--- config.mk ---
export PLATFORM = ihp-sg13g2
export DESIGN_NAME = sdr_cmd_arb
export DESIGN_NICKNAME = d
export VERILOG_FILES = /design/src/rtl/sdr_cmd_arb.sv
export SDC_FILE = /design/constraint.sdc
export NUM_CORES = 1
export LEC_CHECK = 0
export ABC_AREA = 1
export BUFFER_PORTS_ARGS = -buffer_cell sg13g2_buf_2
export CORE_UTILIZATION = 40
export CTS_CLUSTER_SIZE = 7
export DETAILED_ROUTE_END_ITERATION = 12
export GPL_ROUTABILITY_DRIVEN = 0
export HOLD_SLACK_MARGIN = 0.06
export PLACE_DENSITY_LB_ADDON = 0.3
export SLEW_MARGIN = 10
export SYNTH_ARGS = -nofsm -noshare
export SYNTH_HDL_FRONTEND = slang
export SYNTH_SLANG_ARGS = --single-unit
--- constraint.sdc ---
create_clock -name clk -period 1.2 [get_ports clk]
set_clock_uncertainty 0.15 [all_clocks]
set_input_delay 0.18 -clock clk [delete_from_list [all_inputs] [get_ports clk]]
set_output_delay 0.18 -clock clk [all_outputs]
set_load 0.1 [all_outputs]
--- src/rtl/sdr_cmd_arb.sv ---
// SDRAM command-bus arbiter: shares the command/address pins between the init,
// refresh, write and read engines and schedules the periodic auto-refresh.
module sdr_cmd_arb #(
  parameter int unsigned REF_PERIOD = 1300,
  parameter int unsigned REF_CNT_W  = 11
) (
  input  logic        clk,
  input  logic        rst_n,
  input  logic        init_done,
  input  logic        app_wr_req,
  input  logic        app_rd_req,
  output logic        app_wr_ack,
  output logic        app_rd_ack,
  output logic        ref_req,
  output logic        wr_req,
  output logic        rd_req,
  input  logic        ref_exit,
  input  logic        wr_exit,
  input  logic        rd_exit,
  input  logic [17:0] init_bus,
  input  logic [17:0] ref_bus,
  input  logic [17:0] wr_bus,
  input  logic [17:0] rd_bus,
  output logic [1:0]  sdr_BA,
  output logic [12:0] sdr_A,
  output logic        sdr_nRAS,
  output logic        sdr_nCAS,
  output logic        sdr_nWE,
  output logic        ref_overrun
);

  typedef enum logic [2:0] {
    S_INIT  = 3'd0,
    S_IDLE  = 3'd1,
    S_REF   = 3'd2,
    S_WRITE = 3'd3,
    S_READ  = 3'd4
  } state_t;

  localparam logic [17:0] BUS_NOP = 18'h00007;

  state_t               state_q, state_d;
  logic [REF_CNT_W-1:0] ref_cnt_q, ref_cnt_d;
  logic                 ref_pend_q, ref_pend_d;
  logic                 wr_pend_q, wr_pend_d;
  logic                 rd_pend_q, rd_pend_d;
  logic                 last_wr_q, last_wr_d;
  logic                 ref_req_q, ref_req_d;
  logic                 wr_req_q, wr_req_d;
  logic                 rd_req_q, rd_req_d;
  logic                 ref_overrun_q, ref_overrun_d;
  logic [17:0]          cmd_q, cmd_d;
  logic                 ref_tc;
  logic                 grant_ref, grant_wr, grant_rd;

  // Refresh always wins; wr/rd alternate when both are waiting.
  always_comb begin
    grant_ref = 1'b0;
    grant_wr  = 1'b0;
    grant_rd  = 1'b0;
    if (state_q == S_IDLE) begin
      if (ref_pend_q) begin
        grant_ref = 1'b1;
      end else if (wr_pend_q && rd_pend_q) begin
        grant_rd = last_wr_q;
        grant_wr = !last_wr_q;
      end else begin
        grant_wr = wr_pend_q;
        grant_rd = rd_pend_q;
      end
    end
  end

  always_ff @(posedge clk) begin
    if (!rst_n) state_q <= S_INIT;
    else        state_q <= state_d;
  end

  always_comb begin
    state_d = state_q;
    case (state_q)
      S_INIT:  if (init_done) state_d = S_IDLE;
      S_IDLE: begin
        if (grant_ref)     state_d = S_REF;
        else if (grant_wr) state_d = S_WRITE;
        else if (grant_rd) state_d = S_READ;
      end
      S_REF:   if (ref_exit) state_d = S_IDLE;
      S_WRITE: if (wr_exit)  state_d = S_IDLE;
      S_READ:  if (rd_exit)  state_d = S_IDLE;
      default: state_d = S_INIT;
    endcase
  end

  // Request set takes priority over the grant-clear in the same cycle.
  always_comb begin
    ref_tc    = (state_q != S_INIT) && (ref_cnt_q == REF_CNT_W'(REF_PERIOD - 1));
    ref_cnt_d = ref_cnt_q + REF_CNT_W'(1);
    if ((state_q == S_INIT) || ref_tc) ref_cnt_d = '0;
    ref_pend_d    = ref_tc     || (ref_pend_q && !grant_ref);
    wr_pend_d     = app_wr_req || (wr_pend_q  && !grant_wr);
    rd_pend_d     = app_rd_req || (rd_pend_q  && !grant_rd);
    ref_overrun_d = ref_overrun_q || (ref_tc && ref_pend_q);
    last_wr_d     = last_wr_q;
    if (grant_wr)      last_wr_d = 1'b1;
    else if (grant_rd) last_wr_d = 1'b0;
  end

  always_comb begin
    ref_req_d = grant_ref;
    wr_req_d  = grant_wr;
    rd_req_d  = grant_rd;
    case (state_q)
      S_INIT:  cmd_d = init_bus;
      S_REF:   cmd_d = ref_bus;
      S_WRITE: cmd_d = wr_bus;
      S_READ:  cmd_d = rd_bus;
      default: cmd_d = BUS_NOP;
    endcase
  end

  always_ff @(posedge clk) begin
    if (!rst_n) begin
      ref_cnt_q     <= '0;
      ref_pend_q    <= 1'b0;
      wr_pend_q     <= 1'b0;
      rd_pend_q     <= 1'b0;
      last_wr_q     <= 1'b0;
      ref_req_q     <= 1'b0;
      wr_req_q      <= 1'b0;
      rd_req_q      <= 1'b0;
      ref_overrun_q <= 1'b0;
      cmd_q         <= BUS_NOP;
    end else begin
      ref_cnt_q     <= ref_cnt_d;
      ref_pend_q    <= ref_pend_d;
      wr_pend_q     <= wr_pend_d;
      rd_pend_q     <= rd_pend_d;
      last_wr_q     <= last_wr_d;
      ref_req_q     <= ref_req_d;
      wr_req_q      <= wr_req_d;
      rd_req_q      <= rd_req_d;
      ref_overrun_q <= ref_overrun_d;
      cmd_q         <= cmd_d;
    end
  end

  assign ref_req     = ref_req_q;
  assign wr_req      = wr_req_q;
  assign rd_req      = rd_req_q;
  assign app_wr_ack  = wr_req_q;
  assign app_rd_ack  = rd_req_q;
  assign ref_overrun = ref_overrun_q;
  assign sdr_BA      = cmd_q[17:16];
  assign sdr_A       = cmd_q[15:3];
  assign sdr_nRAS    = cmd_q[2];
  assign sdr_nCAS    = cmd_q[1];
  assign sdr_nWE     = cmd_q[0];

endmodule

## Yosys cells after proc, flatten, opt, wreduce, memory -nomap -nowiden

Index checks and enable logic that the tools add are counted.

- Register bits after elaboration: 40
- Latch bits: 0
- Bits in writable memories: 0
- Bits in read-only memories: 0
- Input bits: 80
- Output and inout bits: 24
- Word-level logic and storage cells: 62
- Memories kept: 0

- Add/subtract/negate cells: 1
- Multiply operators: 0
- Divide/modulo/power cells: 0
- Magnitude comparators: 0
- Equality and inequality tests: 10
- Shift-type cells: 0
- Multiplexer cells: 19
- Bitwise gates (word level): 1
- Reduce and logical (&&, ||, !) cells: 20

Operator list:

| cell | number |
|---|---|
| case mux 18 bit (4 select lines) | 1 |
| 2-to-1 mux 3 bit | 7 |
| case mux 3 bit (5 select lines) | 1 |
| adder 11 x 1 -> 11 bit (second input constant) | 1 |
| == test 11 bit (second input constant) | 1 |
| 2-to-1 mux 1 bit | 10 |
| != test 2 bit (second input constant) | 4 |
| == test 3 x 2 -> 1 bit (second input constant) | 2 |
| logical AND 1 bit | 6 |
| logical OR 1 bit | 5 |
| AND reduction 5 bit | 1 |
| zero test 1 bit | 4 |
| != test 4 bit (second input constant) | 1 |
| == test 3 x 1 -> 1 bit (second input constant) | 1 |
| == test 3 bit (second input constant) | 1 |
| zero test 3 bit | 1 |
| nonzero test 3 bit | 1 |
| nonzero test 2 bit | 1 |
| OR reduction 2 bit | 1 |
| inverter 1 bit | 1 |

## Depth between registers and ports, before layout

Gate-level depths: netlist of the first run.

- Depth after elaboration: 8
- Depth in mapped cells: 8
- Depth with buffers taken out: 8

## Worst setup path after synthesis of the first run

No wires, ideal clock.

- Path kind: register to output
- Start point: reg rd_req_q (netlist: app_rd_ack)
- End point: out rd_req
- Data arrival time: 0.860 ns
- Required time: 0.870 ns
- Path slack: 0.010 ns
- Stages on the path, launching flop included: 2
- Buffers on the path: 1
- Path through: dfrbpq_1 buf_1

RTL lines:

| item | line | RTL |
|---|---|---|
| from (decl) | 50 | `logic rd_req_q, rd_req_d;` |
| from (signal assigned) | 142 | `rd_req_q <= rd_req_d;` |
| to (decl) | 16 | `output logic rd_req,` |

No word-level cell between the ends.

## Worst setup path in the final report of the first run

- Start point: reg ref_cnt_q[1]
- End point: reg ref_cnt_q[10]

- Longest elaborated chain between the ends: 4
- Elaborated cells between the ends (all ways): 5
- Those cells by class: add/sub (1); eq/ne (1); reduce/logical (3)

Ends and longest elaborated chain:

| item | line | RTL |
|---|---|---|
| from (decl) | 43 | `logic [REF_CNT_W-1:0] ref_cnt_q, ref_cnt_d;` |
| from (signal assigned) | 135 | `ref_cnt_q <= ref_cnt_d;` |
| parallel branches: the longest is 4 deep, another holds adder 11 x 1 -> 11 bit | n/a |  |

Several ways; the timed one is not identified.
A chain may end at the register's enable or synchronous reset.

==> impl_metrics.yaml, run 1 <==
min_path:
  holdPathStages: 5
  hold_class: "in2reg"
  hp-start: "wr_exit"
  hold-path-endpoint: "state_q[0]$_SDFFE_PN0P_"
routing:
  ant_nets: 0
  vias: 2660
  drt_iter0_drc: 290
  wl_per_cell_um: 29.5
  routed_via_density: 5.77
  dr_wl_metal3_mm: 5.55
  wirelength_metal2_mm: 6.49
  first_pass_iters: 4
  wl_metal4_mm: 1.49
  drc_errors: 0
  drt_wl_total_mm: 13.6
critical_path:
  crit_type: "reg2reg"
  crit_path_start_kind: "flip-flop"
  timing.rr.end: "ref_cnt_q[10]$_SDFF_PP0_"
  critPathMaxStageDelay_ns: 0.20
  reg2reg_slack_ns: 0.03
  cp_max_fo: 4
  cp-end-kind: "flip-flop"
  path_cells: "nand2_2 -> nor3_2 -> nand4_1 -> nor3_2 -> nand2_2 -> nand2_2 -> nor2b_2"
  cp_slowest_cell: "dfrbpq_2"
  crit_arrival_ns: 1.12
  required_ns: 1.15
  critPathLaunch: "ref_cnt_q[1]$_SDFF_PP0_"
  rr_startpoint: "ref_cnt_q[1]$_SDFF_PP0_"
  r2r_cells: 7
  crit_top_cell: "nand2_2"
power:
  p_int_w: 0.00273
  leakage_nw: 190
  clockPowerShare: 0.150
  seqPwrFrac: 0.527
  ir_drop_mv: 6.90
  p_sw_frac: 0.296
  switching_power_w: 0.00115
  p_per_area_nw_per_um2: 606
  p_comb_frac: 0.324
floorplanning:
  initial_core_util: 0.411
  dieArea_um2: 16300
  coreArea_um2: 8360
  die_y_um: 128
  ios: 104
  taps: 0
  die_w_um: 128
  rows: 24
sta:
  timing.fmax_mhz: 855
  relSlewSlack: 0.906
  final_hold_viol_count: 0
  slew_violations: 0
  timing.final.crit_share: 0.975
  holdWs_ns: 0.150
  min_period_ns: 1.17
  rsz0062_at_grt: "yes"
  setup_viol: 0
  fanout_violations: 0
  tightest_slew_ns: 0.236
cts:
  htreeDepth: 3
  cts_tree: "built"
  insertion_delay_ns: 0.22
  cts-root-buf: "buf_4"
  clockBufferDepth: 2
  numCtsBuffers: 9
  path_clk_slew_ns: 0.04
  cts.sinks: 40
global_route:
  grt_max_degree: 9
  grt_util_all_layers: 0.108
  grt_pass1_wl_mm: 18.7
  grt_pass1_vias: 2510
  antenna_found_initial: 0
  overflow: 0
final_layout:
  num_antenna_cells: 0
  utilization: 0.765
  drive_gt1_frac: 0.325
  layout_common_cells: "buf_2, dlygate4sd3_1, tiehi"
  area_delta_synth_final_pct: 86.1
  layout_commonest_cell: "buf_2"
  fillers: 314
  finalNetCount: 543
placed_design:
  dp.final_hpwl_mm: 7.03
  portBuffers: 103
status:
  status: "finished, final reports clean"
run:
  drv_cap: 0
synth:
  ys_seq_elements: 40
  syn_avg_cell_area_um2: 16.6
  syn_inst: 207
  synth_top_area_cell: "dfrbpq_1"
  synth.area.top_cells: "dfrbpq_1, a22oi_1, a21oi_1, nor2_1, inv_1"
  netlist_area_um2: 3440
  yosysSeqAreaShare: 0.570
  synth_warnings: 1
  synth.distinct_cells: 20
  synth_top_area_share: 0.570
cell type report:
| cell class | count | area, um^2 | share of cell area |
|---|---|---|---|
| Clock buffer | 9 | 131 | 0.0204 |
| Inverter | 22 | 132 | 0.0207 |
| Multi-Input combinational cell | 134 | 1310 | 0.205 |
| Sequential cell | 40 | 1970 | 0.308 |
| Tie cell | 40 | 290 | 0.0454 |
| Timing Repair Buffer | 216 | 2560 | 0.401 |
critical path: cells and delay by family, from the launching register on:
kind,cells,cell delay [ns]
flip-flops,1,0.20
AND/OR/NAND/NOR,7,0.71
power by group through the flow:
stage	clock network, W	registers, W	logic (W)
final	0.000580	0.00204	0.00125
after global routing	0.000640	0.00204	0.00131
after CTS	0.000580	0.00202	0.00114
after detailed placement	0	0.00204	0.000989
after global placement	0	0.00203	0.000987
after floorplan	0	0.00241	0.000273
worst max path at each step:
stage	endpoint	slack [ns]	cells past startpoint
after floorplan	rd_req	0.01	1
after global placement	cmd_q[16]$_SDFF_PN0_	0.02	6
after detailed placement	cmd_q[6]$_SDFF_PN0_	-0.02	6
after CTS	state_q[0]$_SDFFE_PN0P_	0.001	8
after global routing	ref_cnt_q[10]$_SDFF_PP0_	-0.04	7
final	ref_cnt_q[10]$_SDFF_PP0_	0.03	7
per-layer routing:
layer / GRT usage / share of wire / up-vias
Metal1: - / - / 1235
Metal2: 0.285 / 0.48 / 1246
Metal3: 0.148 / 0.41 / 173
Metal4: 0.0130 / 0.11 / 6
Metal5: 0.00227 / 0.0060 / -
state kept, by name, indices dropped and copies added (netlist names):
| signal | count |
|---|---|
| state_q | 3 |
| ref_pend_q | 1 |
| cmd_q | 18 |
| app_rd_ack | 1 |
| ref_req | 1 |
| ref_cnt_q | 11 |
| ref_overrun | 1 |
| app_wr_ack | 1 |
| wr_pend_q | 1 |
| last_wr_q | 1 |
| rd_pend_q | 1 |
Yosys cell counts:
| cell | number |
|---|---|
| dfrbpq_1 | 40 |
| a22oi_1 | 36 |
| a21oi_1 | 26 |
| inv_1 | 20 |
| nor2_1 | 18 |
| nand2_1 | 12 |
| nor3_1 | 12 |
| buf_1 | 6 |
| nand3_1 | 6 |
| nand2b_1 | 5 |
| o21ai_1 | 5 |
| buf_2 | 4 |
| nand2_2 | 4 |
| nand4_1 | 3 |
| nor3_2 | 3 |
| inv_2 | 2 |
| nor2b_1 | 2 |
| nor2b_2 | 1 |
| nor4_1 | 1 |
| tiehi | 1 |
cell families (layout without fill, tap and decap cells):
kind of cell / count (synthesis) / in the layout / share of synthesized area
AOI/OAI and AO/OA: 67 / 67 / 0.196
and+or+nand+nor: 67 / 67 / 0.173
DFF: 40 / 40 / 0.570
buffers and inverters: 32 / 247 / 0.0592
other: 1 / 40 / 0.00211
stage by stage:
stage          worst slack, ns  power, W  instances  area [um^2]  setup TNS (ns)
2_1_floorplan          0.00982   0.00269        246         3720               0
3_3_place_gp            0.0165   0.00302        365         4840               0
3_5_place_dp           -0.0172   0.00303        365         4840         -0.0347
4_1_cts                0.00105   0.00374        450         6210               0
5_1_grt                -0.0409   0.00400        461         6390          -0.136
6_report                0.0303   0.00387        461         6390               0
timing repair:
action | in CTS | in global routing
resized for setup | 2 | 22
setup endpoints to repair | 7 | 29
setup buffers | 0 | 11
hold endpoints to repair | 25 | 0
hold buffers | 76 | 0
pin swaps | 0 | 8
Note: power is estimated with default switching activity, not from simulation.
==> inputs of run 2 (changes only) <==
clock period = 1.4 ns   (was 1.2 ns; I/O delays follow)
==> run 2 against run 1 <==
  * Register-to-register slack better by 0.06 ns
  * Cell count is 9.1% lower
  * Setup slack better by 0.058 ns
  * Wire length is 20% lower
  * Core utilization is 7.8 points lower
  * First-iteration DRC count is 47% lower
  * Maximum frequency is 11% lower
  * Flip-flop and latch count stayed put
  * Via count is 13% lower
  * Die area stayed put
  * Global-route usage is 1.8 points lower
  * Hold slack worse by 0.077 ns
  * Critical endpoint is now cmd_q[6]$_SDFF_PN0_
  * Highest routed layer is now Metal4
==> impl_metrics.yaml, run 2 (same netlist as run 1, synthesis figures left out) <==
status:
  status: "finished, final reports clean"
routing:
  routed_via_density: 5.52
  wl_metal4_um: 604
  drt_iter0_drc: 154
  maxUsedRoutingLayer: "Metal4"
  drt_wl_total_mm: 10.8
  drc_errors: 0
  ant_nets: 0
  vias: 2312
  first_pass_iters: 4
  wl_per_cell_um: 25.9
  wirelength_metal2_mm: 5.68
  dr_wl_metal3_mm: 4.56
critical_path:
  cp_slowest_cell: "dfrbpq_1"
  critPathTopFamily: "buffers and inverters"
  critPathLaunch: "state_q[2]$_SDFFE_PN0P_"
  required_ns: 1.35
  crit_arrival_ns: 1.26
  cp-endpoint: "cmd_q[6]$_SDFF_PN0_"
  rr_startpoint: "state_q[2]$_SDFFE_PN0P_"
  critical_path_buf_inv_count: 3
  crit_top_cell: "buf_1"
  cp-end-kind: "flip-flop"
  path_cells: "inv_1 -> nor3_2 -> buf_1 -> buf_1 -> a22oi_1 -> a21oi_1"
  critPathMaxStageDelay_ns: 0.23
  crit_path_start_kind: "flip-flop"
  r2r_cells: 6
  cp_max_fo: 8
  reg2reg_slack_ns: 0.09
  crit_type: "reg2reg"
  timing.rr.end: "cmd_q[6]$_SDFF_PN0_"
  critical_path_cell_count: 6
final_layout:
  drive_gt1_frac: 0.303
  area_delta_synth_final_pct: 67.1
  top_register: "cmd_q"
  layout_commonest_cell: "buf_2"
  reg_top3: "cmd_q: 18 flops, ref_cnt_q: 11 flops, state_q: 3 flops"
  layout_common_cells: "buf_2, dlygate4sd3_1, dfrbpq_1, tiehi, a22oi_1"
  ff_latch_area_um2: 1960
  finalInstanceArea_um2: 5740
  fillers: 388
  multi_input_area_um2: 1280
  num_antenna_cells: 0
  utilization: 0.687
  largest_reg_flops: 18
  finalNetCount: 501
power:
  p_per_area_nw_per_um2: 549
  ir_drop_mv: 5.36
  leakage_nw: 212
global_route:
  grt_pass1_wl_mm: 15.4
  overflow: 0
  grt_pass1_vias: 2221
  antenna_found_initial: 0
  grt_max_degree: 9
  grt_util_all_layers: 0.0891
sta:
  timing.final.crit_share: 0.937
  timing.fmax_mhz: 763
  setup_tns_ns: 0
  relSlewSlack: 0.870
  holdWs_ns: 0.0724
  fanout_violations: 0
  tightest_slew_ns: 0.325
  setup_viol: 0
  min_period_ns: 1.31
  rsz0062_at_grt: "no"
  final_hold_viol_count: 0
  slew_violations: 0
placed_design:
  dp.final_hpwl_mm: 6.81
  portBuffers: 103
  dpl-instance-area_um2: 4720
floorplanning:
  die_y_um: 128
  rows: 24
  coreArea_um2: 8360
  initial_core_util: 0.411
  dieArea_um2: 16300
  taps: 0
  ios: 104
  die_w_um: 128
cts:
  postCtsSetupBuffers: 0
  numCtsBuffers: 9
  cts.sinks: 40
  path_clk_slew_ns: 0.04
  htreeDepth: 3
  clockBufferDepth: 2
  cts_tree: "built"
  insertion_delay_ns: 0.23
  cts-root-buf: "buf_4"
run:
  drv_cap: 0
min_path:
  hold_class: "in2reg"
run 2: cell types whose count changed in the layout (fill, tap and decap cells not counted), moves of 5 or more:
cell	previous run	this run
buf_2	111	105
dlygate4sd3_1	76	54
buf_1	22	14
buf_8	6	1
dfrbpq_2	5	0
dfrbpq_1	35	40
run 2: what timing repair did:
item                       4_1_cts  5_1_grt
gates resized for setup          0        2
hold endpoints to repair        19        3
setup endpoints to repair        0        1
hold buffers                    51        3
run 2: through the flow:
step / total power (W) / setup slack, ns / std cells
floorplan: 0.00230 / 0.180 / 246
global placement: 0.00255 / 0.168 / 356
detailed placement: 0.00255 / 0.133 / 356
CTS: 0.00313 / 0.114 / 416
global route: 0.00326 / 0.0279 / 419
finish: 0.00315 / 0.0886 / 419
run 2: layout make-up:
class | instances | share of cell area
Clock buffer | 9 | 0.0228
Multi-Input combinational cell | 134 | 0.223
Sequential cell | 40 | 0.341
Tie cell | 40 | 0.0506
Timing Repair Buffer | 174 | 0.341
Inverter | 22 | 0.0215
run 2: worst min path at each step:
| stage | startpoint | to | slack, ns | cells past startpoint |
|---|---|---|---|---|
| after floorplan | ref_cnt_q[0]$_SDFF_PP0_ | ref_cnt_q[0]$_SDFF_PP0_ | 0.11 | 1 |
| after global placement | ref_cnt_q[0]$_SDFF_PP0_ | ref_cnt_q[0]$_SDFF_PP0_ | 0.12 | 1 |
| after detailed placement | ref_cnt_q[0]$_SDFF_PP0_ | ref_cnt_q[0]$_SDFF_PP0_ | 0.13 | 1 |
| after CTS | rd_bus[9] | cmd_q[9]$_SDFF_PN0_ | 0.06 | 3 |
| after global routing | ref_bus[4] | cmd_q[4]$_SDFF_PN0_ | 0.06 | 3 |
| final | rd_exit | state_q[2]$_SDFFE_PN0P_ | 0.07 | 3 |
run 2: power by group:
group	switching [W]	total, W	internal (W)
registers	0.0000367	0.00174	0.00170
clock network	0.000258	0.000493	0.000236
logic	0.000613	0.000920	0.000307
total	0.000908	0.00315	0.00224
run 2: tightest hold or removal path: cells and delay by family:
kind / cells / cell delay (ns)
buffers and inverters: 1 / 0.06
and+or+nand+nor: 1 / 0.08
AOI/OAI and AO/OA: 1 / 0.06
run 2: metal layers:
metal / global-route usage / up-vias
Metal1: - / 1153
Metal5: 0 / -
Metal3: 0.128 / 105
Metal4: 0.00854 / 0
Metal2: 0.234 / 1054
==> inputs of run 3 (changes only) <==
PLACE_DENSITY_LB_ADDON = 0.12   (was 0.3)
==> run 3 against run 2 <==
  * Flip-flop and latch count is the same
  * Critical path type unchanged
  * First-iteration DRC count is 13% lower
  * Hold slack worse by 0.0012 ns
  * Critical path depth increased by 1
  * Combinational power is 3.9% lower
  * Via count decreased by 5.2%
  * Maximum frequency shrank 2.5%
==> impl_metrics.yaml, run 3 (same netlist as run 1, synthesis figures left out) <==
global_route:
  overflow: 0
  grt_util_all_layers: 0.0829
  antenna_found_initial: 0
  grtUsagemetal3: 0.122
  grt_max_degree: 9
  metal4_usage: 0.00589
  busiest_layer: "Metal2"
  grt_pass1_wl_mm: 14.3
  use_metal2: 0.216
  grt_pass1_vias: 2152
routing:
  drt_wl_total_mm: 10.1
  vias: 2191
  ant_nets: 0
  first_pass_iters: 4
  routed_via_density: 5.24
  drc_errors: 0
  wl_per_cell_um: 24.1
  drt_iter0_drc: 134
min_path:
  holdPathStages: 3
  hold-path-endpoint: "cmd_q[8]$_SDFF_PN0_"
  hp-start: "wr_bus[8]"
  hold_class: "in2reg"
final_layout:
  num_antenna_cells: 0
  area_delta_synth_final_pct: 65.3
  finalInstanceArea_um2: 5680
  reg_top3: "cmd_q: 18 flops, ref_cnt_q: 11 flops, state_q: 3 flops"
  utilization: 0.679
  finalNetCount: 500
  layout_common_cells: "buf_2, dlygate4sd3_1, dfrbpq_1, tiehi, a22oi_1"
  largest_reg_flops: 18
  drive_gt1_frac: 0.299
  layout_commonest_cell: "buf_2"
  top_register: "cmd_q"
cts:
  htreeDepth: 3
  insertion_delay_ns: 0.23
  numCtsBuffers: 9
  cts_tree: "built"
  clockBufferDepth: 2
  cts.sinks: 40
  path_clk_slew_ns: 0.04
  cts-root-buf: "buf_4"
sta:
  relSlewSlack: 0.852
  setup_tns_ns: 0
  timing.fmax_mhz: 743
  setup_viol: 0
  slew_violations: 0
  fanout_violations: 0
  final_hold_viol_count: 0
  tightest_slew_ns: 0.371
  holdWs_ns: 0.0712
  min_period_ns: 1.35
  timing.final.crit_share: 0.961
critical_path:
  critical_path_buf_inv_count: 0
  critPathLaunch: "ref_cnt_q[0]$_SDFF_PP0_"
  reg2reg_slack_ns: 0.05
  timing.rr.end: "ref_cnt_q[10]$_SDFF_PP0_"
  crit_path_start_kind: "flip-flop"
  path_cells: "nand2_2 -> nor3_2 -> nand4_1 -> nor3_2 -> nand2_2 -> nand2_2 -> nor2b_2"
  required_ns: 1.36
  crit_top_cell: "nand2_2"
  crit_arrival_ns: 1.30
  rr_startpoint: "ref_cnt_q[0]$_SDFF_PP0_"
  cp-end-kind: "flip-flop"
  r2r_cells: 7
  critPathTopFamily: "simple AND/OR/NAND/NOR gates"
  critical_path_cell_count: 7
  cp_slowest_cell: "nand4_1"
  cp_max_fo: 4
  crit_type: "reg2reg"
  critPathMaxStageDelay_ns: 0.23
floorplanning:
  taps: 0
  ios: 104
  dieArea_um2: 16300
  coreArea_um2: 8360
  initial_core_util: 0.411
  die_y_um: 128
  rows: 24
  die_w_um: 128
placed_design:
  portBuffers: 103
  dp.final_hpwl_mm: 6.96
  dpl-instance-area_um2: 4690
run:
  drv_cap: 0
power:
  p_per_area_nw_per_um2: 545
  ir_drop_mv: 7.18
  leakage_nw: 209
  power.total_w: 0.00310
status:
  status: "finished, final reports clean"
[run 3: changes by cell type in the layout (fill, tap and decap cells not counted)]
cell           delta
nor2b_1           +1
nor3_2            -1
dlygate4sd3_1     -3
buf_1             +2
buf_8             -1
buf_2             +1
nor3_1            +1
nor2b_2           -1
[run 3: power by group]
part           switching, W  internal [W]
sequential        0.0000342       0.00170
combinational      0.000599      0.000285
clock              0.000243      0.000235
total              0.000876       0.00222
[run 3: per-layer routing]
| layer | part of all wire | wire (um) | vias up |
|---|---|---|---|
| Metal1 | - | - | 1147 |
| Metal3 | 0.41 | 4100 | 100 |
| Metal5 | 0.00020 | 2 | - |
| Metal2 | 0.53 | 5290 | 942 |
| Metal4 | 0.067 | 671 | 2 |
[run 3: per-stage QoR]
step	worst slack, ns	instances
after floorplan	0.180	246
after global placement	0.153	355
after detailed placement	0.112	355
after CTS	0.103	407
after global routing	-0.00673	418
final	0.0545	418
[run 3: worst max-delay path by stage]
| stage | slack, ns | endpoint |
|---|---|---|
| 2_1_floorplan | 0.18 | rd_req |
| 3_3_place_gp | 0.15 | cmd_q[7]$_SDFF_PN0_ |
| 3_5_place_dp | 0.11 | cmd_q[5]$_SDFF_PN0_ |
| 4_1_cts | 0.10 | cmd_q[5]$_SDFF_PN0_ |
| 5_1_grt | -0.007 | ref_cnt_q[10]$_SDFF_PP0_ |
| 6_report | 0.05 | ref_cnt_q[10]$_SDFF_PP0_ |
[run 3: final cells by class]
type / count / area [um^2]
Multi-Input combinational cell: 134 / 1270
Sequential cell: 40 / 1960
Timing Repair Buffer: 173 / 1910
Clock buffer: 9 / 131
Inverter: 22 / 123
Fill cell: 421 / 2680
Tie cell: 40 / 290
[run 3: timing repair]
| item | CTS | global route |
|---|---|---|
| endpoints found under the hold margin | 20 | 5 |
| setup buffers | 0 | 3 |
| endpoints found under the setup margin | 0 | 5 |
| hold buffers | 43 | 8 |
| gates resized for setup | 0 | 1 |
[run 3: worst reg2reg max path, delay by kind of cell, from the launching register on]
family,cells,stage delay [ns]
flops,1,0.21
simple gates,7,0.86
